File: src/rtl/cordic_vector_iter_if.sv
// rtl/cordic_vector_iter_if.sv - strobe/sample/result bundle for the CORDIC vectoring engine
//
// Signals:
//   iter_start, iter_over : frame strobes from the timing generator
//   x_i, y_i              : signed input sample, captured on iter_start
//   err_clr               : clears the sticky sync_err flag
//   mag_o, phase_o        : magnitude (gain included) and binary-angle phase
//   valid_o               : one-cycle pulse when mag_o/phase_o update
//   sync_err              : sticky strobe-misalignment flag
// Modports: master drives strobes/samples, slave is the engine.
interface cordic_vector_iter_if #(
  parameter int DW = 16
);
  logic                 iter_start;
  logic                 iter_over;
  logic signed [DW-1:0] x_i;
  logic signed [DW-1:0] y_i;
  logic                 err_clr;
  logic        [DW:0]   mag_o;
  logic signed [15:0]   phase_o;
  logic                 valid_o;
  logic                 sync_err;

  modport master (
    output iter_start, iter_over, x_i, y_i, err_clr,
    input  mag_o, phase_o, valid_o, sync_err
  );

  modport slave (
    input  iter_start, iter_over, x_i, y_i, err_clr,
    output mag_o, phase_o, valid_o, sync_err
  );
endinterface

File: src/rtl/cordic_vector_iter.sv
// rtl/cordic_vector_iter.sv - iterative CORDIC vectoring engine, one micro-rotation per clock
//
// Ports:
//   clk : system clock
//   rst : asynchronous active-high reset
//   bus : cordic_vector_iter_if.slave (strobes, sample in, magnitude/phase out, sync_err)
// A frame is iter_start, ITER rotation cycles, then iter_over; the result is
// published one edge after iter_over. Misaligned strobes set sync_err.
module cordic_vector_iter #(
  parameter int DW   = 16,
  parameter int ITER = 16
) (
  input  logic                  clk,
  input  logic                  rst,
  cordic_vector_iter_if.slave   bus
);

  localparam int XW = DW + 3;
  localparam int ZW = 17;
  localparam logic [4:0] ITER_L = 5'(ITER);

  typedef enum logic {IDLE, RUN} state_t;

  state_t               state_q;
  logic signed [XW-1:0] x_q, y_q;
  logic signed [ZW-1:0] z_q;
  logic [4:0]           idx_q;
  logic [DW:0]          mag_q;
  logic [15:0]          phase_q;
  logic                 valid_q;
  logic                 err_q;

  // Quadrant fold of the incoming sample (next-state on iter_start).
  logic signed [XW-1:0] xs, ys;
  logic signed [XW-1:0] x_ld_d, y_ld_d;
  logic signed [ZW-1:0] z_ld_d;

  // One micro-rotation of the current vector (next-state in RUN).
  logic signed [XW-1:0] x_sh, y_sh;
  logic signed [ZW-1:0] atan_v;
  logic signed [XW-1:0] x_rot_d, y_rot_d;
  logic signed [ZW-1:0] z_rot_d;

  logic err_set;

  function automatic logic signed [ZW-1:0] atan_rom(input logic [3:0] i);
    case (i)
      4'd0:    atan_rom = 17'sd8192;
      4'd1:    atan_rom = 17'sd4836;
      4'd2:    atan_rom = 17'sd2555;
      4'd3:    atan_rom = 17'sd1297;
      4'd4:    atan_rom = 17'sd651;
      4'd5:    atan_rom = 17'sd326;
      4'd6:    atan_rom = 17'sd163;
      4'd7:    atan_rom = 17'sd81;
      4'd8:    atan_rom = 17'sd41;
      4'd9:    atan_rom = 17'sd20;
      4'd10:   atan_rom = 17'sd10;
      4'd11:   atan_rom = 17'sd5;
      4'd12:   atan_rom = 17'sd3;
      4'd13:   atan_rom = 17'sd1;
      4'd14:   atan_rom = 17'sd1;
      default: atan_rom = 17'sd0;
    endcase
  endfunction

  always_comb begin
    // Widen before negating so that -(-32768) is representable.
    xs = {{3{bus.x_i[DW-1]}}, bus.x_i};
    ys = {{3{bus.y_i[DW-1]}}, bus.y_i};
    if (!bus.x_i[DW-1]) begin
      x_ld_d = xs;
      y_ld_d = ys;
      z_ld_d = '0;
    end else if (!bus.y_i[DW-1]) begin
      // Left half-plane, upper: rotate by -90 deg, pre-load +pi/2.
      x_ld_d = ys;
      y_ld_d = -xs;
      z_ld_d = 17'sd16384;
    end else begin
      // Left half-plane, lower: rotate by +90 deg, pre-load -pi/2.
      x_ld_d = -ys;
      y_ld_d = xs;
      z_ld_d = -17'sd16384;
    end
  end

  always_comb begin
    x_sh   = x_q >>> idx_q[3:0];
    y_sh   = y_q >>> idx_q[3:0];
    atan_v = atan_rom(idx_q[3:0]);
    if (y_q[XW-1]) begin
      // y below axis: rotate counter-clockwise, angle accumulator goes down.
      x_rot_d = x_q - y_sh;
      y_rot_d = y_q + x_sh;
      z_rot_d = z_q - atan_v;
    end else begin
      x_rot_d = x_q + y_sh;
      y_rot_d = y_q - x_sh;
      z_rot_d = z_q + atan_v;
    end
  end

  // Any strobe that does not fit the current frame's progress is an error;
  // a start that coincides with over, or arrives mid-frame, counts too.
  always_comb begin
    err_set = 1'b0;
    if (bus.iter_start) begin
      err_set = (state_q == RUN) || bus.iter_over;
    end else if (bus.iter_over) begin
      err_set = (state_q == IDLE) || (idx_q != ITER_L);
    end
  end

  always_ff @(posedge clk or posedge rst) begin
    if (rst) begin
      state_q <= IDLE;
      x_q     <= '0;
      y_q     <= '0;
      z_q     <= '0;
      idx_q   <= '0;
      mag_q   <= '0;
      phase_q <= '0;
      valid_q <= 1'b0;
      err_q   <= 1'b0;
    end else begin
      valid_q <= 1'b0;

      if (err_set) begin
        err_q <= 1'b1;
      end else if (bus.err_clr) begin
        err_q <= 1'b0;
      end

      if (bus.iter_start) begin
        x_q     <= x_ld_d;
        y_q     <= y_ld_d;
        z_q     <= z_ld_d;
        idx_q   <= '0;
        state_q <= RUN;
      end else begin
        case (state_q)
          IDLE: begin
            state_q <= IDLE;
          end
          RUN: begin
            if (bus.iter_over) begin
              if (idx_q == ITER_L) begin
                mag_q   <= x_q[DW:0];
                // Bit 16 dropped on purpose: +pi and -pi both map to 0x8000.
                phase_q <= z_q[15:0];
                valid_q <= 1'b1;
              end
              state_q <= IDLE;
            end else if (idx_q != ITER_L) begin
              x_q   <= x_rot_d;
              y_q   <= y_rot_d;
              z_q   <= z_rot_d;
              idx_q <= idx_q + 5'd1;
            end
          end
          default: state_q <= IDLE;
        endcase
      end
    end
  end

  assign bus.mag_o    = mag_q;
  assign bus.phase_o  = phase_q;
  assign bus.valid_o  = valid_q;
  assign bus.sync_err = err_q;

endmodule

File: src/flat_wrapper.sv
// flat-port wrapper written by rule: the top's interface ports become plain ports
module cordic_vector_iter_flat 
#(
  parameter int DW   = 16,
  parameter int ITER = 16
)
  (clk, rst, bus_iter_start, bus_iter_over, bus_x_i, bus_y_i, bus_err_clr, bus_mag_o, bus_phase_o, bus_valid_o, bus_sync_err);
  cordic_vector_iter_if #(.DW(DW)) bus_i ();
  input  logic clk;
  input  logic rst;
  input wire logic [$bits(bus_i.iter_start)-1:0] bus_iter_start;
  input wire logic [$bits(bus_i.iter_over)-1:0] bus_iter_over;
  input wire logic [$bits(bus_i.x_i)-1:0] bus_x_i;
  input wire logic [$bits(bus_i.y_i)-1:0] bus_y_i;
  input wire logic [$bits(bus_i.err_clr)-1:0] bus_err_clr;
  output wire logic [$bits(bus_i.mag_o)-1:0] bus_mag_o;
  output wire logic [$bits(bus_i.phase_o)-1:0] bus_phase_o;
  output wire logic [$bits(bus_i.valid_o)-1:0] bus_valid_o;
  output wire logic [$bits(bus_i.sync_err)-1:0] bus_sync_err;
  assign bus_i.iter_start = bus_iter_start;
  assign bus_i.iter_over = bus_iter_over;
  assign bus_i.x_i = bus_x_i;
  assign bus_i.y_i = bus_y_i;
  assign bus_i.err_clr = bus_err_clr;
  assign bus_mag_o = bus_i.mag_o;
  assign bus_phase_o = bus_i.phase_o;
  assign bus_valid_o = bus_i.valid_o;
  assign bus_sync_err = bus_i.sync_err;
  cordic_vector_iter #(.DW(DW), .ITER(ITER)) u_core (.clk(clk), .rst(rst), .bus(bus_i));
endmodule
File: config.mk
export PLATFORM = asap7
export DESIGN_NAME = cordic_vector_iter_flat
export DESIGN_NICKNAME = d
export VERILOG_FILES = /design/src/rtl/cordic_vector_iter_if.sv /design/src/rtl/cordic_vector_iter.sv /design/src/flat_wrapper.sv
export SDC_FILE = /design/constraint.sdc
export NUM_CORES = 1
export LEC_CHECK = 0
export ABC_AREA = 1
export CAP_MARGIN = 30
export CELL_PAD_IN_SITES_DETAIL_PLACEMENT = 1
export CELL_PAD_IN_SITES_GLOBAL_PLACEMENT = 2
export CORE_ASPECT_RATIO = 0.8
export CORE_MARGIN = 0.75
export CORE_UTILIZATION = 25
export CORNER = WC
export CTS_BUF_LIST = BUFx16f_ASAP7_75t_R
export CTS_CLUSTER_DIAMETER = 20
export DETAILED_ROUTE_END_ITERATION = 10
export DONT_BUFFER_PORTS = 1
export GPL_ROUTABILITY_DRIVEN = 0
export PLACE_DENSITY_LB_ADDON = 0.15
export SYNTH_ARGS = -nofsm -noshare
export SYNTH_HDL_FRONTEND = slang
export SYNTH_SLANG_ARGS = --single-unit
File: constraint.sdc
# times in ps, capacitances in fF
create_clock -name clk -period 1035 [get_ports clk]
set_input_delay 51.75 -clock clk [delete_from_list [all_inputs] [get_ports clk]]
set_output_delay 51.75 -clock clk [all_outputs]
set_load 5 [all_outputs]
### Yosys cells after proc, flatten, opt, wreduce, memory -nomap -nowiden

Memory sizes are Yosys's and may differ from the RTL's.
Index checks and enable logic that the tools add are counted.

* reduce and logical (&&, ||, !) cells: 7
* equal/unequal tests: 3
* mux-type cells: 36
* shifts and indexed selects: 2
* bitwise operators: 2
* add/subtract/negate cells: 9

Operators by type and width (number)
* $mux W19: 14
* $mux W17: 7
* $add A19 B19 Y19: 2
* $neg A16 Y19: 2
* $sshr A19 B4 Y19: 2
* $sub A19 B19 Y19: 2
* $mux W5: 4
* $add A17 B17 Y17: 1
* $sub A17 B17 Y17: 1
* $mux W1: 10
* $reduce_bool A2 Y1: 3
* $add A5 B1 Y5 const B: 1
* $eq A5 B5 Y1 const B: 1
* $ne A5 B5 Y1 const B: 1
* $reduce_and A4 Y1: 1
* $reduce_and A3 Y1: 1
* $logic_or A1 B1 Y1: 2
* $ne A2 B2 Y1 const B: 1
* $not A1 Y1: 2
* $pmux W1 S2: 1

* memories kept: 1
* input bits: 37
* register bits after elaboration: 96
* output and inout port bits: 35
* ROM bits: 224

Memories
* (no name shown): depth 16, width 14, rd ports 1, clocked after Yosys merged registers in 0, wr ports 0, RTL line cordic_vector_iter.sv:47 `case (i)`

### Depth between registers and ports, before layout

Gate-level depths: netlist of the first run.

* depth after elaboration: 7
* gate-level depth with buffers: 26

### Worst setup path after synthesis of the first run

OpenSTA, ideal clock, no wires.

* path type: register to register
* start point: register u_core.idx_q[3]
* end point: register u_core.z_q[15]
* buffers on the path: 3
* clock period less this slack: 886.6 ps
* data arrival time: 849.9 ps
* required time: 998.3 ps
* path slack: 148.4 ps
* cell stages (with the launch flop): 20
* setup time: 36.7 ps
* cells stage by stage: DFFASRHQNx1 > BUFx3 > INVx2 > BUFx3 > BUFx2 > NOR2x1 > AO32x1 > NOR2x1 > XNOR2x2 > FAx1 > FAx1 > AND2x2 > AO21x1 > AO21x1 > AND2x2 > AOI21x1 > OAI21x1 > AO21x1 > AND2x2 > OAI21x1

* word-level cells in the longest chain between the ends: 7
* elaborated cells on any way between the ends: 11

Ends and longest elaborated chain
* from (decl): RTL line cordic_vector_iter.sv:27 `logic [4:0] idx_q;`
* from (signal assigned): RTL line cordic_vector_iter.sv:159 `idx_q <= idx_q + 5'd1;`
* $mem_v2 Z16 W14
* $add A17 B17 Y17 / $sub A17 B17 Y17 (equally long branches): RTL line cordic_vector_iter.sv:100, cordic_vector_iter.sv:96
* $mux W17: RTL line cordic_vector_iter.sv:92 `if (y_q[XW-1]) begin`
* $mux W17: RTL line cordic_vector_iter.sv:155 `end else if (idx_q != ITER_L) begin`
* $mux W17: RTL line cordic_vector_iter.sv:147 `if (bus.iter_over) begin`
* $mux W17: RTL line cordic_vector_iter.sv:142 `case (state_q)`
* $mux W17: RTL line cordic_vector_iter.sv:135 `if (bus.iter_start) begin`
* to (signal assigned): RTL line cordic_vector_iter.sv:138 `z_q <= z_ld_d;`
* to (signal assigned): RTL line cordic_vector_iter.sv:158 `z_q <= z_rot_d;`
* to (decl): RTL line cordic_vector_iter.sv:26 `logic signed [ZW-1:0] z_q;`

Parallel ways exist; a longest one is shown, timed or not. The select of a mux whose other input is x is not followed.
A chain may end at the register's enable or synchronous reset.

### Final worst setup path of the first run

* start point: register u_core.idx_q[0]
* end point: register u_core.y_q[17]

* word-level cells in the longest chain between the ends: 7
* elaborated cells on any way between the ends: 11

Ends and longest elaborated chain
* $sshr A19 B4 Y19: RTL line cordic_vector_iter.sv:89 `x_sh = x_q >>> idx_q[3:0];`
* $sub A19 B19 Y19 / $add A19 B19 Y19 (equally long branches): RTL line cordic_vector_iter.sv:99, cordic_vector_iter.sv:95
* $mux W19: RTL line cordic_vector_iter.sv:92
* $mux W19: RTL line cordic_vector_iter.sv:155
* $mux W19: RTL line cordic_vector_iter.sv:147
* $mux W19: RTL line cordic_vector_iter.sv:142
* $mux W19: RTL line cordic_vector_iter.sv:135
* to (signal assigned): RTL line cordic_vector_iter.sv:137 `y_q <= y_ld_d;`
* to (signal assigned): RTL line cordic_vector_iter.sv:157 `y_q <= y_rot_d;`
* to (decl): RTL line cordic_vector_iter.sv:25 `logic signed [XW-1:0] x_q, y_q;`

Parallel ways exist; a longest one is shown, timed or not. The select of a mux whose other input is x is not followed.

==> results of run 1 <==
## worst paths after layout
kind,startpoint,end,slack (ps)
worst max-delay path,u_core.idx_q[0],u_core.y_q[17],58
worst min-delay path,rst,u_core.bus.mag_o[7],5
worst max register to register,u_core.idx_q[0],u_core.y_q[17],58
worst min register to register,u_core.z_q[1],u_core.z_q[1],84
max in group asynchronous,rst,u_core.y_q[4],813
min in group clk,bus_iter_start,u_core.y_q[14],9
## where the power goes
| part | total [W] | internal, W | switching [W] |
|---|---|---|---|
| combinational | 0.00131 | 0.000481 | 0.000822 |
| clock | 0.0000950 | 0.0000505 | 0.0000444 |
| sequential | 0.000163 | 0.000116 | 0.0000460 |
| total | 0.00156 | 0.000648 | 0.000913 |
## layout make-up
cell class,instances,area [um^2]
fillers,4974,659.9
tie cells,95,4.155
well taps,248,7.232
repair buffers,92,7.975
multi-input cells,1539,164.8
clock inverters,7,1.356
flip-flops and latches,95,36.01
inverters,300,13.50
clock buffers,9,2.887
## what timing repair did
action,in CTS,in global routing
setup buffers,0,2
hold buffers,5,0
setup endpoints to repair,0,9
hold endpoints to repair,44,0
## cells in the mapped netlist, types with 6 or more instances
cell and count:
BUFx3 10, NOR2x2 15, AO221x1 8, OA21x2 55
INVx1 291, BUFx2 69, AO32x1 6, BUFx6f 18
NAND3x1 48, DFFASRHQNx1 95, XNOR2x2 7, AND2x2 68
NAND2x1 253, FAx1 6, AO22x1 9, AND3x1 23
OR3x1 10, MAJx2 8, NAND2x2 19, AO21x1 153
NOR2x1 270, BUFx12f 10, AOI22x1 12, OR2x2 7
NOR3x1 26, OAI21x1 240, XOR2x2 44, AOI21x1 229
## registers in the layout, indices dropped and copies added, names as in the netlist
name                 cells
u_core.bus.valid_o       1
u_core.x_q              19
u_core.bus.mag_o        17
u_core.y_q              19
u_core.z_q              16
u_core.state_q           1
u_core.bus.sync_err      1
u_core.bus.phase_o      16
u_core.idx_q             5
## worst max-delay path: stages, from the launching register on
cell,delay [ps]
DFFASRHQNx1,120
BUFx6f,59
BUFx2,65
AND2x2,46
OAI21x1,31
AOI21x1,32
NOR2x1,30
AOI21x1,31
INVx1,44
NOR2x1,32
NAND2x2,33
NOR2x2,29
AOI21x1,65
OAI21x1,34
AOI21x1,32
NOR2x1,47
NAND2x1,45
INVx1,29
NAND2x1,30
NOR2x1,28
NOR3x1,24
OAI21x1,22
AOI21x1,24
## metal layers
layer | part of all wire [%] | track usage [%] | up-vias
M7 | 0 | 0 | -
M6 | 0 | 0 | 0
M5 | 0.50 | 0.6854 | 0
M4 | 4.5 | 1.524 | 34
M3 | 44 | 16.24 | 552
M2 | 51 | 24.81 | 10405
M1 | - | - | 6704
## logic make-up (layout without fill, tap and decap cells)
| kind of cell | Yosys count | after routing | share of synthesized area [%] |
|---|---|---|---|
| adders and majority gates | 14 | 14 | 1.005 |
| AOI/OAI and AO/OA | 724 | 724 | 35.43 |
| xor gates and xnor gates | 52 | 52 | 3.693 |
| and+or+nand+nor | 749 | 749 | 32.72 |
| buffers and inverters | 414 | 408 | 11.22 |
| other | 1 | 95 | 0.01933 |
| DFF | 95 | 95 | 15.92 |
## stage by stage
stage	hold slack, ps	worst slack [ps]
after global placement	64.95	41.47
final	5.010	57.88
after global routing	5.874	7.438
after detailed placement	64.42	35.74
after CTS	1.597	34.70
after floorplan	67.79	148.4
==> metrics, run 1 <==
syn_area_per_cell=0.1104 um^2; Post-Route WL=7335 um; yosys warns=1; most frequent cells in the layout=INVx1 (289), NOR2x1 (270), NAND2x1 (253); Die Y=28.41 um; Pwr Density=6570 nW/um^2; antenna-violating nets left=0; pin count of the biggest net entering global routing=67; Reg clk slew, reported paths=23 ps; proportion of layout cells with a drive suffix above 1=16.52%; Die Span X=35.13 um; setup violators final=0; diode count=0; Post-DP Area=233.1 um^2; Yosys top cell by area=DFFASRHQNx1; Detailed Route Iter0 Violations=257; clk sink count=95; Pre-antenna DRT Iters=4; crit path time final=977.1 ps; register area share after synthesis=15.92%; R2R cell count=22; via count=17695; Yosys reg bits=95; Final Hold Vio Count=0; FP Rows=99; unrepaired setup endpoints after global routing=false; DRC violations left=0; worst-path maximum fanout=18; dpl hpwl=5971 um; CTS tree=built; Min-Delay Path Class=in2async; worst skew pair latency=76 ps; Clock Skews=7.795 ps; Worst EP required=1081 ps; number of max-cap violations=0; Layout area overhead=5.162%; max_slew headroom=25.22%; CTS Buf Count=9; leading cell type in the layout, fill and taps excluded=INVx1; vias in the first global route=16328; post-synthesis cell type count=47; Synth Instances=2049; root buffer cell=BUFx16f; Max Slew Vio Count=0; global-route wire length before repair=10560 um; peak supply drop=0.001372 V; M2 wire length=3756 um; vias per cell=7.419; initial core utilization=25.20%; post-route cell area=237.9 um^2; placed cell count=2362; Final Power=0.001563 W; M3 wire length=3212 um; Tightest Pin Transition=239.3 ps; Post-Layout Cell Count=2385; Core Area=897.8 um^2; Worst setup SP type=register; gr usage total=8.891%; Yosys top cell area share=15.92%; Layout Utilization=26.50%; die area=998.0 um^2; total grt overflow=0; Leakage=2159 nW; CP endpoint kind=register; CP Data Arrival Time=1023 ps; dominant synthesized flop cell=DFFASRHQNx1; Wirelength per Cell=3.075 um; post-cts resize count=0; M4 WL=328 um; Final Cycle Share=94.41%; number of I/O port buffers=0; Top-Level Pins=72; Max Clock Freq=1023 MHz; outcome=finished, final reports clean; Layout Nets=2175; top post-synthesis cells by area=DFFASRHQNx1 (16%), OAI21x1 (12%), AOI21x1 (12%); H-tree depth=3; Setup CP Type=reg2reg; Mapped Area=226.2 um^2; setup TNS=0 ps; fraction of registers with async set/reset=100.0%; deepest clock path buffer count=2
Power figures use the tool's default switching activity.
==> run 2: changes to the inputs <==
- CTS_CLUSTER_DIAMETER: 20 -> 25
- clock period: 1035 -> 1040 ps (I/O delays scaled with it)
==> run 2 against run 1 <==
Hold slack better by 4.0 ps. Sequential share of layout area hardly changed. Global-route usage is 0.080 points lower. Sequential cell count stayed put. Clock skew is 1.6 ps higher. Power is 0.68% lower. Via count is 0.29% lower. Maximum frequency is 1.5% lower. Final cell count is 0.29% lower. Largest cell class unchanged. Largest power group unchanged.
==> metrics, run 2 (synthesis results as in run 1) <==
clk sink count=95; DRC violations left=0; gr usage total=8.811%; Max Slew Vio Count=0; peak supply drop=0.001568 V; antenna-violating nets left=0; most frequent cells in the layout=INVx1 (289), NOR2x1 (270), NAND2x1 (253); deepest clock path buffer count=2; Sequential Power Share=10.4%; number of max-cap violations=0; Min-Delay Path Class=in2async; leading cell type in the layout, fill and taps excluded=INVx1; Final Cycle Share=95.41%; root buffer cell=BUFx16f; global-route wire length before repair=10470 um; CTS tree=built; setup violators final=0; Switching Share=58.52%; CP Data Arrival Time=1036 ps; end of the worst register-to-register path=u_core.y_q[17]; Top-Level Pins=72; Leakage=2164 nW; switching power=0.0009085 W; vias per cell=7.419; CP max stage cell=DFFASRHQNx1; Wirelength per Cell=3.077 um; Tightest Pin Transition=224.5 ps; Setup CP Type=reg2reg; Reg clk slew, reported paths=27 ps; WP buf/inv=5; Pre-antenna DRT Iters=4; dpl hpwl=5924 um; R2R cell count=21; Clk pwr share=6.3%; Pwr Density=6536 nW/um^2; worst skew pair latency=78 ps; Reg2Reg Setup Slack=48 ps; Final Power=0.001552 W; Post-Route WL=7316 um; Worst setup SP type=register; outcome=finished, final reports clean; Worst EP required=1083 ps; Layout Utilization=26.45%; Layout Nets=2168; Largest stage delay, worst path=114 ps; crit path time final=992.3 ps; H-tree depth=3; diode count=0; Max Clock Freq=1008 MHz; die area=998.0 um^2; critical path cell sequence=BUFx2, INVx5, BUFx3, AOI21x1, NOR3x1, OAI21x1, NAND2x1, INVx1, NAND2x1, OAI21x1, INVx1, NOR3x1, AOI21x1, OAI21x1, NAND2x1, NOR2x1, NAND2x1, NOR2x1, NOR3x1, OAI21x1, AOI21x1; Top delay family on crit path=simple AND/OR/NAND/NOR gates; CTS Buf Count=9; FP Rows=99; GRT Max-Usage Layer=M2; initial core utilization=25.20%; Die Span X=35.13 um; Crit. Startpoint=u_core.idx_q[1]; number of I/O port buffers=0; M2 Use GR=24.47%; Layout area overhead=4.981%; max_slew headroom=29.84%; proportion of layout cells with a drive suffix above 1=16.24%; Core Area=897.8 um^2; Die Y=28.41 um; Detailed Route Iter0 Violations=218; M3 global-route usage=15.95%; Clock Skews=9.408 ps; RR Startpoint=u_core.idx_q[1]; pin count of the biggest net entering global routing=62; vias in the first global route=16152; worst-path maximum fanout=16; P_int=0.0006417 W; M4 Use GR=1.808%; Final Hold Vio Count=0; CP endpoint kind=register; total grt overflow=0; Comb power frac=83.4%; via count=17643
-- run 2: cell types whose count changed in the layout (fill, tap and decap cells not counted), sizes merged --
cell	before	now
BUF	101	94
CKINVDC	3	2
INV	304	305
-- run 2: cell type report --
class / instances / area (um^2)
sequential: 95 / 36.01
clock inverter: 7 / 1.254
inverter: 300 / 13.50
fill: 5011 / 660.3
tap: 248 / 7.232
clock buffer: 9 / 2.887
multi-input combinational: 1539 / 164.8
tie: 95 / 4.155
timing repair buffer: 85 / 7.669
-- run 2: how the worst max path moves through the flow --
stage | endpoint | depth (start not counted)
final | u_core.y_q[17] | 21
after global routing | u_core.x_q[18] | 22
after CTS | u_core.x_q[18] | 20
after detailed placement | u_core.x_q[18] | 20
after global placement | u_core.x_q[18] | 20
after floorplan | u_core.z_q[15] | 19
-- run 2: power groups by stage --
stage	Clock [W]	Combinational, W	Sequential [W]
2_1_floorplan	0	0.00115	0.000133
3_3_place_gp	0	0.00129	0.000164
3_5_place_dp	0	0.00130	0.000164
4_1_cts	0.000100	0.00130	0.000162
5_1_grt	0.000104	0.00137	0.000164
6_report	0.0000972	0.00129	0.000161
-- run 2: per-stage QoR --
| step | worst slack [ps] | hold WS, ps | std cells | TNS, ps | cell area (um^2) |
|---|---|---|---|---|---|
| 2_1_floorplan | 153.4 | 68.04 | 2143 | 0 | 230.3 |
| 3_3_place_gp | 33.14 | 65.56 | 2352 | 0 | 232.5 |
| 3_5_place_dp | 34.14 | 66.26 | 2352 | 0 | 232.5 |
| 4_1_cts | 28.50 | 2.811 | 2373 | 0 | 237.0 |
| 5_1_grt | -1.724 | 8.213 | 2378 | -1.724 | 237.5 |
| 6_report | 47.73 | 9.054 | 2378 | 0 | 237.5 |
-- run 2: timing repair --
item	CTS	global route
endpoints found under the setup margin	0	7
resized for setup	0	1
hold endpoints to repair	43	0
hold buffers	5	0
setup buffers	0	5
-- run 2: routing by layer --
| layer | routed length, um | up-vias |
|---|---|---|
| M7 | 0 | - |
| M6 | 0 | 0 |
| M5 | 35 | 0 |
| M4 | 334 | 36 |
| M3 | 3186 | 494 |
| M2 | 3760 | 10423 |
| M1 | - | 6690 |
==> run 3: changes to the inputs <==
- RECOVER_POWER: unset -> 100
==> run 3 against run 2 <==
The flow now finishes with violations (max-slew violations). Sequential power is essentially flat. Final cell count is the same. Sequential cell count is the same. Via count is essentially flat. Power is essentially flat. Sequential share of layout area is essentially flat. Register-to-register slack is essentially flat. Final area is essentially flat. Clock skew is the same. Clock power is essentially flat. Largest cell class unchanged.
==> metrics, run 3 (synthesis results as in run 1) <==
Crit. path cell count=21; Tightest Pin Transition=572.2 ps; number of I/O port buffers=0; Core Area=897.8 um^2; Min-Delay Path Class=in2reg; die area=998.0 um^2; max_slew headroom=-78.81%; FP Rows=99; H-tree depth=3; Final Cycle Share=95.41%; Detailed Route Iter0 Violations=218; CP max stage cell=DFFASRHQNx1; leading cell type in the layout, fill and taps excluded=INVx1; Setup CP Type=reg2reg; outcome=finished, violations left; Top delay family on crit path=simple AND/OR/NAND/NOR gates; Max Slew Vio Count=98; pin count of the biggest net entering global routing=62; gr usage total=8.811%; Layout Nets=2168; dpl hpwl=5924 um; CTS tree=built; CP Data Arrival Time=1036 ps; clk sink count=95; WP buf/inv=5; proportion of layout cells with a drive suffix above 1=16.20%; Pre-antenna DRT Iters=4; vias per cell=7.420; vias in the first global route=16152; Post-Route WL=7316 um; diode count=0; Final Hold Vio Count=0; CTS Buf Count=9; Layout fillers=5012; Layout Utilization=26.44%; Reg clk slew, reported paths=27 ps; critical path cell sequence=BUFx2, INVx5, BUFx3, AOI21x1, NOR3x1, OAI21x1, NAND2x1, INVx1, NAND2x1, OAI21x1, INVx1, NOR3x1, AOI21x1, OAI21x1, NAND2x1, NOR2x1, NAND2x1, NOR2x1, NOR3x1, OAI21x1, AOI21x1; worst skew pair latency=78 ps; Worst setup SP type=register; Multi-input gate area=164.8 um^2; CP endpoint kind=register; Wirelength per Cell=3.077 um; global-route wire length before repair=10470 um; Leakage=2161 nW; WHS=12.70 ps; register area=36.01 um^2; Clock Skews=9.408 ps; crit path time final=992.3 ps; Final Power=0.001553 W; Worst EP required=1083 ps; initial core utilization=25.20%; Max Clock Freq=1008 MHz; Pwr Density=6540 nW/um^2; number of max-cap violations=0; hold depth=3; root buffer cell=BUFx16f; setup violators final=0; Top-Level Pins=72; most frequent cells in the layout=INVx1 (290), NOR2x1 (270), NAND2x1 (253); via count=17644; deepest clock path buffer count=2; peak supply drop=0.001568 V; worst-path maximum fanout=16; Die Span X=35.13 um; total grt overflow=0; Die Y=28.41 um; antenna-violating nets left=0; Layout area overhead=4.930%; R2R cell count=21; Largest stage delay, worst path=114 ps; setup TNS=0 ps; violated checks=max-slew violations; DRC violations left=0
==> run 3: cell types whose count changed in the layout (fill, tap and decap cells not counted) <==
| cell | previous run | this run |
|---|---|---|
| BUFx2 | 56 | 57 |
| BUFx6f | 16 | 15 |
| INVx1 | 289 | 290 |
| INVx4 | 2 | 1 |
==> run 3: worst reg2reg max path, delay by kind of cell, from the launching register on <==
family | cells | stage delay [ps]
AND/OR/NAND/NOR | 9 | 386
flip-flops | 1 | 114
buffers and inverters | 5 | 252
AO/OA/AOI/OAI | 7 | 205
==> run 3: worst paths after layout <==
path | startpoint | to | slack (ps)
worst max-delay path | u_core.idx_q[1] | u_core.y_q[17] | 48
worst min-delay path | bus_iter_start | u_core.x_q[3] | 13
worst max register to register | u_core.idx_q[1] | u_core.y_q[17] | 48
worst min register to register | u_core.z_q[1] | u_core.z_q[1] | 84
max in group asynchronous | rst | u_core.y_q[9] | 490
min in group asynchronous | rst | u_core.bus.mag_o[11] | 133
==> run 3: power by group <==
| group | internal (W) | leakage [nW] | total (W) | switching, W |
|---|---|---|---|---|
| registers | 0.000116 | 239 | 0.000161 | 0.0000448 |
| clock network | 0.0000509 | 79.5 | 0.0000972 | 0.0000462 |
| logic | 0.000475 | 1840 | 0.00129 | 0.000818 |
| total | 0.000642 | 2160 | 0.00155 | 0.000908 |
==> run 3: area by class of cell <==
class                           instances  share of cell area, %
Multi-Input combinational cell       1539                  69.42
Sequential cell                        95                  15.17
Inverter                              300                  5.669
Timing Repair Buffer                   85                  3.200
Tap cell                              248                  3.046
Tie cell                               95                  1.750
Clock buffer                            9                  1.216
Clock inverter                          7                 0.5282
==> run 3: per-layer routing <==
metal	GRT usage, %	routed length [um]
M2	24.47	3760
M3	15.95	3186
M4	1.808	334
M5	0.6894	35
M6	0	0
M7	0	0
==> run 3: metrics by stage <==
| step | instances | worst slack (ps) | cell area [um^2] |
|---|---|---|---|
| 6_report | 2378 | 47.73 | 237.4 |
| 5_1_grt | 2378 | -1.724 | 237.4 |
| 4_1_cts | 2373 | 28.50 | 237.0 |
| 3_5_place_dp | 2352 | 34.14 | 232.5 |
| 3_3_place_gp | 2352 | 33.14 | 232.5 |
| 2_1_floorplan | 2143 | 153.4 | 230.3 |
==> run 3: what timing repair did <==
| action | 4_1_cts | 5_1_grt |
|---|---|---|
| hold buffers | 5 | 0 |
| setup buffers | 0 | 5 |
| endpoints found under the hold margin | 43 | 0 |
| gates resized for setup | 0 | 1 |
| endpoints found under the setup margin | 0 | 7 |
